===== src/rtl/qpsk_demap_pack.sv =====
// QPSK hard-decision demapper, MSB-first symbol packer and FWFT word FIFO with valid/ready output.
// Optional low-confidence symbol counter is enabled by defining QPSK_DEMAP_CONF_EN.
module qpsk_demap_pack #(
    parameter int DW            = 11,
    parameter int SYMS_PER_WORD = 4,
    parameter int FIFO_DEPTH    = 8,
    parameter int THRESH        = 4
) (
    input  logic                       CLK,
    input  logic                       RST,
    input  logic                       valid_x,
    input  logic signed [DW-1:0]       xr,
    input  logic signed [DW-1:0]       xi,
    input  logic                       flush_i,
    output logic                       valid_o,
    output logic [2*SYMS_PER_WORD-1:0] data_o,
    output logic                       last_o,
    input  logic                       ready_i,
    output logic                       overflow_o
`ifdef QPSK_DEMAP_CONF_EN
    ,
    input  logic                       cnt_clr_i,
    output logic [15:0]                lowconf_cnt_o
`endif
);

    localparam int WW = 2 * SYMS_PER_WORD;
    localparam int CW = $clog2(SYMS_PER_WORD + 1);
    localparam int AW = $clog2(FIFO_DEPTH);

    // Stage 1: registered sign decisions, flush kept aligned with its symbol
    logic [1:0] dec_reg;
    logic       dec_valid_reg;
    logic       flush_reg;

    always_ff @(posedge CLK or posedge RST) begin
        if (RST) begin
            dec_reg       <= '0;
            dec_valid_reg <= 1'b0;
            flush_reg     <= 1'b0;
        end else begin
            dec_valid_reg <= valid_x;
            flush_reg     <= flush_i;
            if (valid_x)
                dec_reg <= {xr[DW-1], xi[DW-1]};
        end
    end

    // Stage 2: packer
    logic [CW-1:0] cnt_reg;
    logic [WW-1:0] shift_reg;
    logic [WW-1:0] word_reg;
    logic          word_last_reg;
    logic          word_valid_reg;

    logic [WW+1:0] sh_full;
    logic [WW-1:0] sh_next;
    logic [CW-1:0] n_next;
    logic          emit;
    logic [WW-1:0] word_next;

    always_comb begin
        sh_full   = {shift_reg, dec_reg};
        sh_next   = dec_valid_reg ? sh_full[WW-1:0] : shift_reg;
        n_next    = cnt_reg + CW'(dec_valid_reg);
        emit      = (n_next == CW'(SYMS_PER_WORD)) || (flush_reg && (n_next != '0));
        word_next = '0;
        // Left-justify: a word of k symbols is shifted up so the first symbol lands in the MSBs
        for (int k = 1; k <= SYMS_PER_WORD; k++) begin
            if (n_next == CW'(k))
                word_next = sh_next << (2 * (SYMS_PER_WORD - k));
        end
    end

    always_ff @(posedge CLK or posedge RST) begin
        if (RST) begin
            cnt_reg        <= '0;
            shift_reg      <= '0;
            word_reg       <= '0;
            word_last_reg  <= 1'b0;
            word_valid_reg <= 1'b0;
        end else if (emit) begin
            cnt_reg        <= '0;
            shift_reg      <= '0;
            word_reg       <= word_next;
            word_last_reg  <= flush_reg;
            word_valid_reg <= 1'b1;
        end else begin
            cnt_reg        <= n_next;
            shift_reg      <= sh_next;
            word_valid_reg <= 1'b0;
        end
    end

    // Stage 3: FIFO input register, then write into the word FIFO
    logic [WW:0] fifo_in_reg;
    logic        fifo_in_valid_reg;

    always_ff @(posedge CLK or posedge RST) begin
        if (RST) begin
            fifo_in_reg       <= '0;
            fifo_in_valid_reg <= 1'b0;
        end else begin
            fifo_in_valid_reg <= word_valid_reg;
            if (word_valid_reg)
                fifo_in_reg <= {word_last_reg, word_reg};
        end
    end

    logic [WW:0]   mem [FIFO_DEPTH];
    logic [AW-1:0] wr_ptr_reg;
    logic [AW-1:0] rd_ptr_reg;
    logic [AW:0]   count_reg;
    logic          overflow_reg;

    logic full;
    logic pop;
    logic do_write;
    logic drop;
    logic [WW:0] head;

    always_comb begin
        full     = (count_reg == (AW+1)'(FIFO_DEPTH));
        pop      = valid_o && ready_i;
        // A pop on the same edge frees the slot, so a full FIFO still accepts
        do_write = fifo_in_valid_reg && (!full || pop);
        drop     = fifo_in_valid_reg && full && !pop;
    end

    always_ff @(posedge CLK) begin
        if (do_write)
            mem[wr_ptr_reg] <= fifo_in_reg;
    end

    always_ff @(posedge CLK or posedge RST) begin
        if (RST) begin
            wr_ptr_reg   <= '0;
            rd_ptr_reg   <= '0;
            count_reg    <= '0;
            overflow_reg <= 1'b0;
        end else begin
            if (do_write)
                wr_ptr_reg <= wr_ptr_reg + 1'b1;
            if (pop)
                rd_ptr_reg <= rd_ptr_reg + 1'b1;
            case ({do_write, pop})
                2'b10:   count_reg <= count_reg + 1'b1;
                2'b01:   count_reg <= count_reg - 1'b1;
                default: count_reg <= count_reg;
            endcase
            if (drop)
                overflow_reg <= 1'b1;
        end
    end

    // Head is gated so the outputs read zero whenever the FIFO is empty
    always_comb begin
        valid_o    = (count_reg != '0);
        head       = mem[rd_ptr_reg];
        data_o     = valid_o ? head[WW-1:0] : '0;
        last_o     = valid_o && head[WW];
        overflow_o = overflow_reg;
    end

`ifdef QPSK_DEMAP_CONF_EN
    // Magnitudes need DW+1 bits so that -2^(DW-1) stays positive
    logic [DW:0]  abs_r;
    logic [DW:0]  abs_i;
    logic [DW:0]  abs_min;
    logic         lowconf;
    logic [15:0]  lowconf_cnt_reg;

    always_comb begin
        abs_r   = xr[DW-1] ? -{xr[DW-1], xr} : {xr[DW-1], xr};
        abs_i   = xi[DW-1] ? -{xi[DW-1], xi} : {xi[DW-1], xi};
        abs_min = (abs_r < abs_i) ? abs_r : abs_i;
        lowconf = valid_x && (abs_min < (DW+1)'(THRESH));
    end

    always_ff @(posedge CLK or posedge RST) begin
        if (RST)
            lowconf_cnt_reg <= '0;
        else if (cnt_clr_i)
            lowconf_cnt_reg <= '0;
        else if (lowconf && (lowconf_cnt_reg != 16'hFFFF))
            lowconf_cnt_reg <= lowconf_cnt_reg + 16'd1;
    end

    assign lowconf_cnt_o = lowconf_cnt_reg;
`endif

endmodule


===== config.mk =====
export PLATFORM = asap7
export DESIGN_NAME = qpsk_demap_pack
export DESIGN_NICKNAME = d
export VERILOG_FILES = /design/src/rtl/qpsk_demap_pack.sv
export SDC_FILE = /design/constraint.sdc
export NUM_CORES = 1
export LEC_CHECK = 0
export CORE_MARGIN = 0.5
export CORE_UTILIZATION = 63
export CORNER = WC
export DETAILED_ROUTE_END_ITERATION = 6
export DONT_BUFFER_PORTS = 1
export PLACE_DENSITY = 0.81
export SETUP_SLACK_MARGIN = 15.0
export SLEW_MARGIN = 15
export SYNTH_ARGS = -nofsm -noshare
export SYNTH_HDL_FRONTEND = slang
export SYNTH_SLANG_ARGS = --single-unit

===== constraint.sdc =====
# times in ps, capacitances in fF
create_clock -name CLK -period 480 [get_ports CLK]
set_input_delay 48 -clock CLK [delete_from_list [all_inputs] [get_ports CLK]]
set_output_delay 48 -clock CLK [all_outputs]
set_load 5 [all_outputs]

==> reports/results.txt, run 1 <==
Status - finished with violations
Failing checks - negative setup slack
Worst Tran Pin Value - 202 ps
Cells after Synth - 647
Synth area leaders - DFFHQNx1 (24%), DFFASRHQNx1 (20%), NAND2x1 (8.1%), AOI21x1 (7.4%), OA211x2 (5.7%)
IO Port Bufs - 0
Reg clk slew, reported paths - 21 ps
Num rows - 43
Antenna cell count - 0
Leak pwr - 1050 nW
Highest routed metal layer - M5
Fraction of layout instances using a drive strength above 1 - 33.5%
Io pins - 38
Netlist area before placement - 88.1 um^2
Setup ws final - -26.5 ps
Delay-heaviest family, CP - simple AND/OR/NAND/NOR gates
Die height - 12.8 um
Post-layout minimum cycle time - 507 ps
Layout Nets - 741
Synth area leader - DFFHQNx1
Multi-input combinational cell area - 41.9 um^2
Worst vdd ir - 0.00366 V
Root Buffer - BUFx4
WL final - 1.56 mm
Fin. max-slew vios - 0
Mapped Avg Cell Area - 0.136 um^2
Post-synth top area share - 23.8%
RSZ-0062 raised after global routing - yes
Antenna-violating nets left - 0
Iter 0 DRT Violations - 127
Routed vias/inst - 7.07
Final hold violations - 0
Skew final - 7.90 ps
Ys flop type - DFFHQNx1
Initial DRT Pass Iterations - 6
Reg power frac - 38.1%
Psw - 0.405 mW
Max Cap Viol - 0
Clock network power share - 22.2%
Die footprint - 165 um^2
Per-cell routed wire length - 1.92 um
Register area - 38.4 um^2
Placer Congestion - 0.558
Net Sw Frac - 34.7%
Placed Area - 89.7 um^2
Max clock buf depth - 2
Seq/Total Area, Yosys - 43.6%
Final instance area - 98.0 um^2
Min Hold Slack - 9.75 ps
Number of buffers created by CTS - 17
Crit path required time - 432 ps
Detailed Place HPWL - 1.08 mm
M3 wire len - 838 um
Cell chain of the critical path - BUFx6f, BUFx12f, NAND2x1, OA211x2, OR3x1, AND3x2
Area growth syn-to-layout - 11.2%
Synth cell count leaders - NAND2x1 (82), DFFHQNx1 (72), INVx1 (64)
Pre-CTS setup slack - 26.9 ps
GRT Total Usage - 12.4%
Clock latency on the worst-skew pair - 123 ps
Async SR Flop Fraction - 39.0%
Final Cycle Share - 106%
HP Class - input port to flop
PwrDens - 11900 nW/um^2
Vias - 5740
Slowest stage delay, CP - 88 ps
DRC Markers - 0
Combinational power share - 39.7%
Starting Density - 64.5%
Die X - 12.8 um
CP Capture Type - primary output
CTS tree - done
WP buf/inv - 2
DR WL M4 - 117 um
Worst Setup Start Kind - flop
Final setup fails - 9
CTS sink count - 118
Yosys warns - 1
Pint - 0.759 mW
Max reg flops - 72
Synth Register Bits - 118
Slowest stage cell on the critical path - DFFASRHQNx1
Vias in the first global route - 5454
Arrival time worst endpoint - 459 ps
Netlist cell types - 38
GRT overflow - 0
Worst Setup Path Type - flop to primary output
Total Neg Setup Slack - -197 ps
Core area - 137 um^2
Global-route wire length before repair - 2.56 mm
Critical-path maximum fanout - 18
Top-count cell post-synth - NAND2x1
Htree depth - 4
Largest net degree at the start of global routing - 30
Filler cell count - 630
Wire length on M2 - 570 um
Fmax - 1.97 GHz
Slew margin rel. - 36.8%
Final Util - 71.7%
per-layer routing:
metal  vias to the layer above  track usage [%]
M2                        3152             26.9
M3                         304             26.8
M4                          38             3.06
M6                           0                0
M1                        2246                -
M5                           0             3.63
M7                           -                0
logic make-up after synthesis:
kind of cell / Yosys count / share of synthesized area, %
DFF: 118 / 43.6
adders and majority gates: 1 / 0.232
AOI/OAI and AO/OA: 170 / 21.8
buffers and inverters: 116 / 8.90
and+or+nand+nor: 234 / 24.1
xor gates and xnor gates: 7 / 1.27
other: 1 / 0.0496
tightest hold or removal path, cell delays in order:
cell and delay [ps]:
BUFx2 23, BUFx2 26, BUFx2 29, BUFx2 28
area by class of cell:
class                           instances  share of cell area (%)
Clock buffer                           24                    4.73
Clock inverter                          8                   0.714
Inverter                               65                    2.98
Multi-Input combinational cell        412                    42.8
Sequential cell                       118                    39.2
Tap cell                               86                    2.56
Tie cell                               46                    2.05
Timing Repair Buffer                   53                    4.91
per-stage QoR:
stage | total power, mW | std cells
after CTS | 1.16 | 809
after detailed placement | 0.879 | 752
after floorplan | 0.845 | 692
after global placement | 0.869 | 752
after global routing | 1.20 | 812
final | 1.16 | 812
final timing paths:
path                                from  cells after the start  slack [ps]             end
setup / recovery           rd_ptr_reg[0]                      6         -27       data_o[0]
hold / removal                   valid_x                      4          10   dec_valid_reg
setup reg to reg            count_reg[3]                      8          27    count_reg[2]
hold reg to reg                mem[7][5]                      1          78       mem[7][5]
max in group asynchronous            RST                      5         363   rd_ptr_reg[1]
min in group asynchronous            RST                      5          21  fifo_in_reg[0]
repair_timing:
action | in CTS | in global routing
pin swaps | 0 | 1
setup buffers | 2 | 2
hold buffers | 21 | 1
gates resized for setup | 25 | 2
gates cloned | 2 | 0
hold endpoints to repair | 37 | 1
endpoints found under the setup margin | 10 | 27
layout by cell type, fill, tap and decap left out, drive strengths merged, types with 5 or more instances in the layout:
cell type  instances
NOR2              12
AO21              17
XNOR2              7
NAND2             84
OAI22              5
BUF               77
TIEHI             46
AND2              48
DFFASRHQN         46
DFFHQN            72
AND3              36
OR3               34
AOI21             56
OR4                7
OA21              35
OA211             43
OAI21              6
INV               73
power by group through the flow:
stage / Clock, mW / Combinational, mW / Sequential (mW)
after floorplan: 0 / 0.421 / 0.424
after global placement: 0 / 0.419 / 0.450
after detailed placement: 0 / 0.427 / 0.452
after CTS: 0.261 / 0.458 / 0.444
after global routing: 0.269 / 0.482 / 0.450
final: 0.259 / 0.463 / 0.444
(Power assumes the default switching activity.)
==> run 2, diff against run 1 <==
--- a/config.mk
+++ b/config.mk
@@ -5,12 +5,12 @@
 export SDC_FILE = /design/constraint.sdc
 export NUM_CORES = 1
 export LEC_CHECK = 0
-export CORE_MARGIN = 0.5
+export CORE_MARGIN = 1
 export CORE_UTILIZATION = 63
 export CORNER = WC
 export DETAILED_ROUTE_END_ITERATION = 6
 export DONT_BUFFER_PORTS = 1
-export PLACE_DENSITY = 0.81
+export PLACE_DENSITY_LB_ADDON = 0.08
 export SETUP_SLACK_MARGIN = 15.0
 export SLEW_MARGIN = 15
 export SYNTH_ARGS = -nofsm -noshare
==> reports/results.txt, run 2 (synthesis results as in run 1) <==
Status - finished with violations
Failing checks - negative setup slack
Antenna-violating nets left - 0
CTS tree - done
DRC Markers - 0
Final setup fails - 9
Largest net degree at the start of global routing - 27
Slew margin rel. - 45.6%
Slowest stage cell on the critical path - DFFASRHQNx1
Crit path required time - 432 ps
Skew final - 8.31 ps
Arrival time worst endpoint - 457 ps
IO Port Bufs - 0
Min Hold Slack - 5.07 ps
Reg-to-Reg Start - count_reg[3]
Die height - 13.8 um
Filler cell count - 685
Vias - 5760
Commonest non-fill, non-tap cell in the layout - NAND2x1
CP Capture Type - primary output
Reg clk slew, reported paths - 21 ps
Area growth syn-to-layout - 11.9%
Per-cell routed wire length - 1.91 um
Initial DRT Pass Iterations - 4
Die X - 13.8 um
Io pins - 38
Critical-path maximum fanout - 22
WP buf/inv - 2
Die footprint - 191 um^2
Number of buffers created by CTS - 17
Fraction of layout instances using a drive strength above 1 - 33.8%
PwrDens - 12000 nW/um^2
Fin. max-slew vios - 0
Starting Density - 64.5%
GRT Total Usage - 10.3%
Post-placement cell count - 757
Max Cap Viol - 0
Post-layout minimum cycle time - 505 ps
Slowest stage delay, CP - 86 ps
Placer Congestion - 0.530
Vias in the first global route - 5250
HP Class - input port to asynchronous set/reset pin
Iter 0 DRT Violations - 176
Htree depth - 4
Crit path from - rd_ptr_reg[0]
RSZ-0062 raised after global routing - yes
GRT overflow - 0
Routed vias/inst - 7.05
Final Cycle Share - 105%
Worst Setup Path Type - flop to primary output
Clock latency on the worst-skew pair - 123 ps
Final Non-Filler Cells - 817
Layout Nets - 746
Worst Tran Pin Value - 174 ps
CTS sink count - 118
Most frequent cells in the layout - NAND2x1 (82), DFFHQNx1 (72), INVx1 (61)
Global-route wire length before repair - 2.55 mm
Power consumption - 1.18 mW
Root Buffer - BUFx4
Max reg flops - 72
Worst Setup Start Kind - flop
Worst vdd ir - 0.00429 V
Antenna cell count - 0
Cell chain of the critical path - BUFx6f, BUFx12f, NAND2x1, OA211x2, OR3x1, AND3x2
Fmax - 1.98 GHz
Pre-CTS setup slack - 27.8 ps
Core area - 137 um^2
Setup ws final - -25.1 ps
Num rows - 43
Leak pwr - 1060 nW
Detailed Place HPWL - 1.11 mm
WL final - 1.56 mm
Final hold violations - 0
Max clock buf depth - 2
Delay-heaviest family, CP - simple AND/OR/NAND/NOR gates
[run 2: worst reg2reg max path, stage by stage (launching register included)]
cell         delay (ps)
DFFASRHQNx1         101
AND4x1               69
NOR2x1               29
NAND2x1              31
INVx1                29
FAx1                 48
OR3x1                41
OAI21x1              19
XNOR2x2              45
[run 2: what timing repair did]
action	in CTS	in global routing
setup buffers	2	5
endpoints found under the hold margin	34	1
setup endpoints to repair	10	22
hold buffers	20	1
resized for setup	22	0
[run 2: final timing paths]
path | depth (start not counted) | end | slack [ps]
setup / recovery | 6 | last_o | -25
hold / removal | 4 | word_reg[7] | 5
setup reg to reg | 8 | count_reg[2] | 35
hold reg to reg | 1 | mem[7][0] | 78
max in group asynchronous | 4 | cnt_reg[0] | 396
min in group CLK | 4 | dec_valid_reg | 10
[run 2: cell type report]
class / instances / area, um^2 / area share [%]
clock inverters: 4 / 0.292 / 0.296
tie cells: 46 / 2.01 / 2.04
well taps: 86 / 2.51 / 2.54
clock buffers: 28 / 5.44 / 5.52
multi-input cells: 412 / 41.9 / 42.5
inverters: 65 / 2.93 / 2.97
repair buffers: 58 / 5.04 / 5.12
flip-flops and latches: 118 / 38.4 / 39.0
[run 2: power by group]
group	leakage (nW)	internal, mW	switching [mW]	total (mW)
Clock	115	0.184	0.0912	0.276
Combinational	599	0.227	0.234	0.462
Sequential	345	0.370	0.0737	0.444
[run 2: per-stage QoR]
step / TNS, ps / cell area (um^2) / util (%)
global route: -328 / 98.6 / 72.1
detailed placement: 0 / 90.1 / 65.9
CTS: -188 / 98.2 / 71.8
floorplan: 0 / 90.1 / -
global placement: 0 / 90.1 / 65.9
finish: -196 / 98.6 / 72.1
[run 2: layer usage]
| metal | up-vias | routed length [um] | global-route usage, % | part of all wire [%] |
|---|---|---|---|---|
| M1 | 2256 | - | - | - |
| M2 | 3183 | 583 | 22.4 | 37 |
| M3 | 284 | 850 | 22.4 | 54 |
| M4 | 37 | 102 | 2.74 | 6.5 |
| M5 | 0 | 25 | 2.52 | 1.6 |
| M6 | 0 | 0 | 0 | 0 |
| M7 | - | 0 | 0 | 0 |
==> run 3, diff against run 2 <==
--- a/config.mk
+++ b/config.mk
@@ -6,8 +6,9 @@
 export NUM_CORES = 1
 export LEC_CHECK = 0
 export CORE_MARGIN = 1
-export CORE_UTILIZATION = 63
+export CORE_UTILIZATION = 65
 export CORNER = WC
+export CTS_BUF_LIST = BUFx2_ASAP7_75t_R
 export DETAILED_ROUTE_END_ITERATION = 6
 export DONT_BUFFER_PORTS = 1
 export PLACE_DENSITY_LB_ADDON = 0.08
==> reports/results.txt, run 3 (synthesis results as in run 1) <==
Setup ws final - -36.8 ps
Iter 0 DRT Violations - 123
Reg clk slew, reported paths - 51 ps
Routed vias/inst - 7.10
Leak pwr - 976 nW
Max clock buf depth - 2
Antenna-violating nets left - 0
Worst vdd ir - 0.00342 V
Critical-path maximum fanout - 9
Die footprint - 186 um^2
Reg-to-Reg End - count_reg[2]
Largest net degree at the start of global routing - 30
Initial DRT Pass Iterations - 4
Global-route wire length before repair - 2.51 mm
Filler cell count - 722
Crit path from - rd_ptr_reg[0]
Fmax - 1.94 GHz
Worst Setup Start Kind - flop
Max Cap Viol - 0
Die height - 13.6 um
HP Class - input port to flop
Vias - 5797
Status - finished with violations
GRT Total Usage - 10.8%
Worst Tran Pin Value - 201 ps
Number of buffers created by CTS - 17
Failing checks - negative setup slack
Layout Nets - 747
Core area - 132 um^2
IO Port Bufs - 0
Crit path required time - 432 ps
M2 Track Usage GR - 23.2%
Hold depth - 5
Pre-CTS setup slack - 25.5 ps
Per-cell routed wire length - 1.89 um
Placed Area - 89.9 um^2
WL final - 1.54 mm
Reg-to-Reg Start - count_reg[0]
Detailed Place HPWL - 1.09 mm
Skew final - 10.9 ps
Power consumption - 1.02 mW
Final hold violations - 0
CTS sink count - 118
GR Util M4 - 2.60%
Num rows - 42
Final instance area - 95.2 um^2
Vias in the first global route - 5174
Root Buffer - BUFx2
GRT M3 Usage - 23.7%
Worst reg-to-reg path cell count - 8
Final Cycle Share - 108%
CTS tree - done
GRT overflow - 0
Min Hold Slack - 15.8 ps
Fraction of layout instances using a drive strength above 1 - 34.0%
Arrival time worst endpoint - 469 ps
Slew margin rel. - 37.3%
Clock latency on the worst-skew pair - 125 ps
CP Capture Type - primary output
Worst Setup Path Type - flop to primary output
Commonest non-fill, non-tap cell in the layout - NAND2x1
Post-layout minimum cycle time - 517 ps
Fin. max-slew vios - 0
Htree depth - 4
Placer Congestion - 0.550
Final setup fails - 9
Antenna cell count - 0
R2R Setup Slk - 29 ps
Die X - 13.6 um
Starting Density - 66.9%
Area growth syn-to-layout - 7.99%
Hold Path Origin - ready_i
Hold Crit Endpoint - overflow_o
Max reg flops - 72
DRC Markers - 0
RSZ-0062 raised after global routing - yes
PwrDens - 10800 nW/um^2
Global routing's busiest layer - M3
Most frequent cells in the layout - NAND2x1 (82), DFFHQNx1 (72), BUFx2 (64)
Io pins - 38
==> run 3: metal layers <==
metal,wire [um],part of all wire (%),vias up
M1,-,-,2258
M2,576,37,3208
M3,835,54,303
M4,103,6.7,28
M5,25,1.6,0
M6,0,0,0
M7,0,0,-
==> run 3: how the worst max path moves through the flow <==
stage	to	slack (ps)
global placement	mem[3][8]	35
global route	last_o	-62
CTS	data_o[1]	-35
floorplan	count_reg[2]	36
finish	data_o[1]	-37
detailed placement	mem[5][8]	26
==> run 3: critical path, cell delays in order (launching register included) <==
cell,delay (ps)
DFFASRHQNx1,98
BUFx6f,40
BUFx3,45
NAND2x1,18
OA211x2,56
OR3x1,45
AND3x2,40
==> run 3: power by group <==
part / internal, mW / total, mW / switching, mW / leakage, nW
Sequential: 0.367 / 0.440 / 0.0726 / 345
Combinational: 0.227 / 0.461 / 0.233 / 601
Clock: 0.0393 / 0.123 / 0.0835 / 29.8
==> run 3: metrics by stage <==
stage	instances	TNS [ps]	utilization [%]
6_report	816	-311	72.3
5_1_grt	816	-534	72.3
4_1_cts	812	-296	72.0
3_5_place_dp	752	0	68.3
3_3_place_gp	752	0	68.3
2_1_floorplan	692	0	-
==> run 3: what timing repair did <==
action / in CTS / in global routing
hold buffers: 25 / 1
setup buffers: 3 / 3
endpoints found under the setup margin: 10 / 39
endpoints found under the hold margin: 39 / 1
pin swaps: 0 / 3
gates resized for setup: 19 / 2
==> run 3: cell type report <==
type | count | area (um^2) | share of cell area (%)
Clock buffer | 20 | 1.46 | 1.53
Clock inverter | 12 | 0.802 | 0.843
Inverter | 65 | 2.93 | 3.08
Multi-Input combinational cell | 412 | 41.9 | 44.1
Sequential cell | 118 | 38.4 | 40.4
Tap cell | 84 | 2.45 | 2.57
Tie cell | 46 | 2.01 | 2.11
Timing Repair Buffer | 59 | 5.13 | 5.39
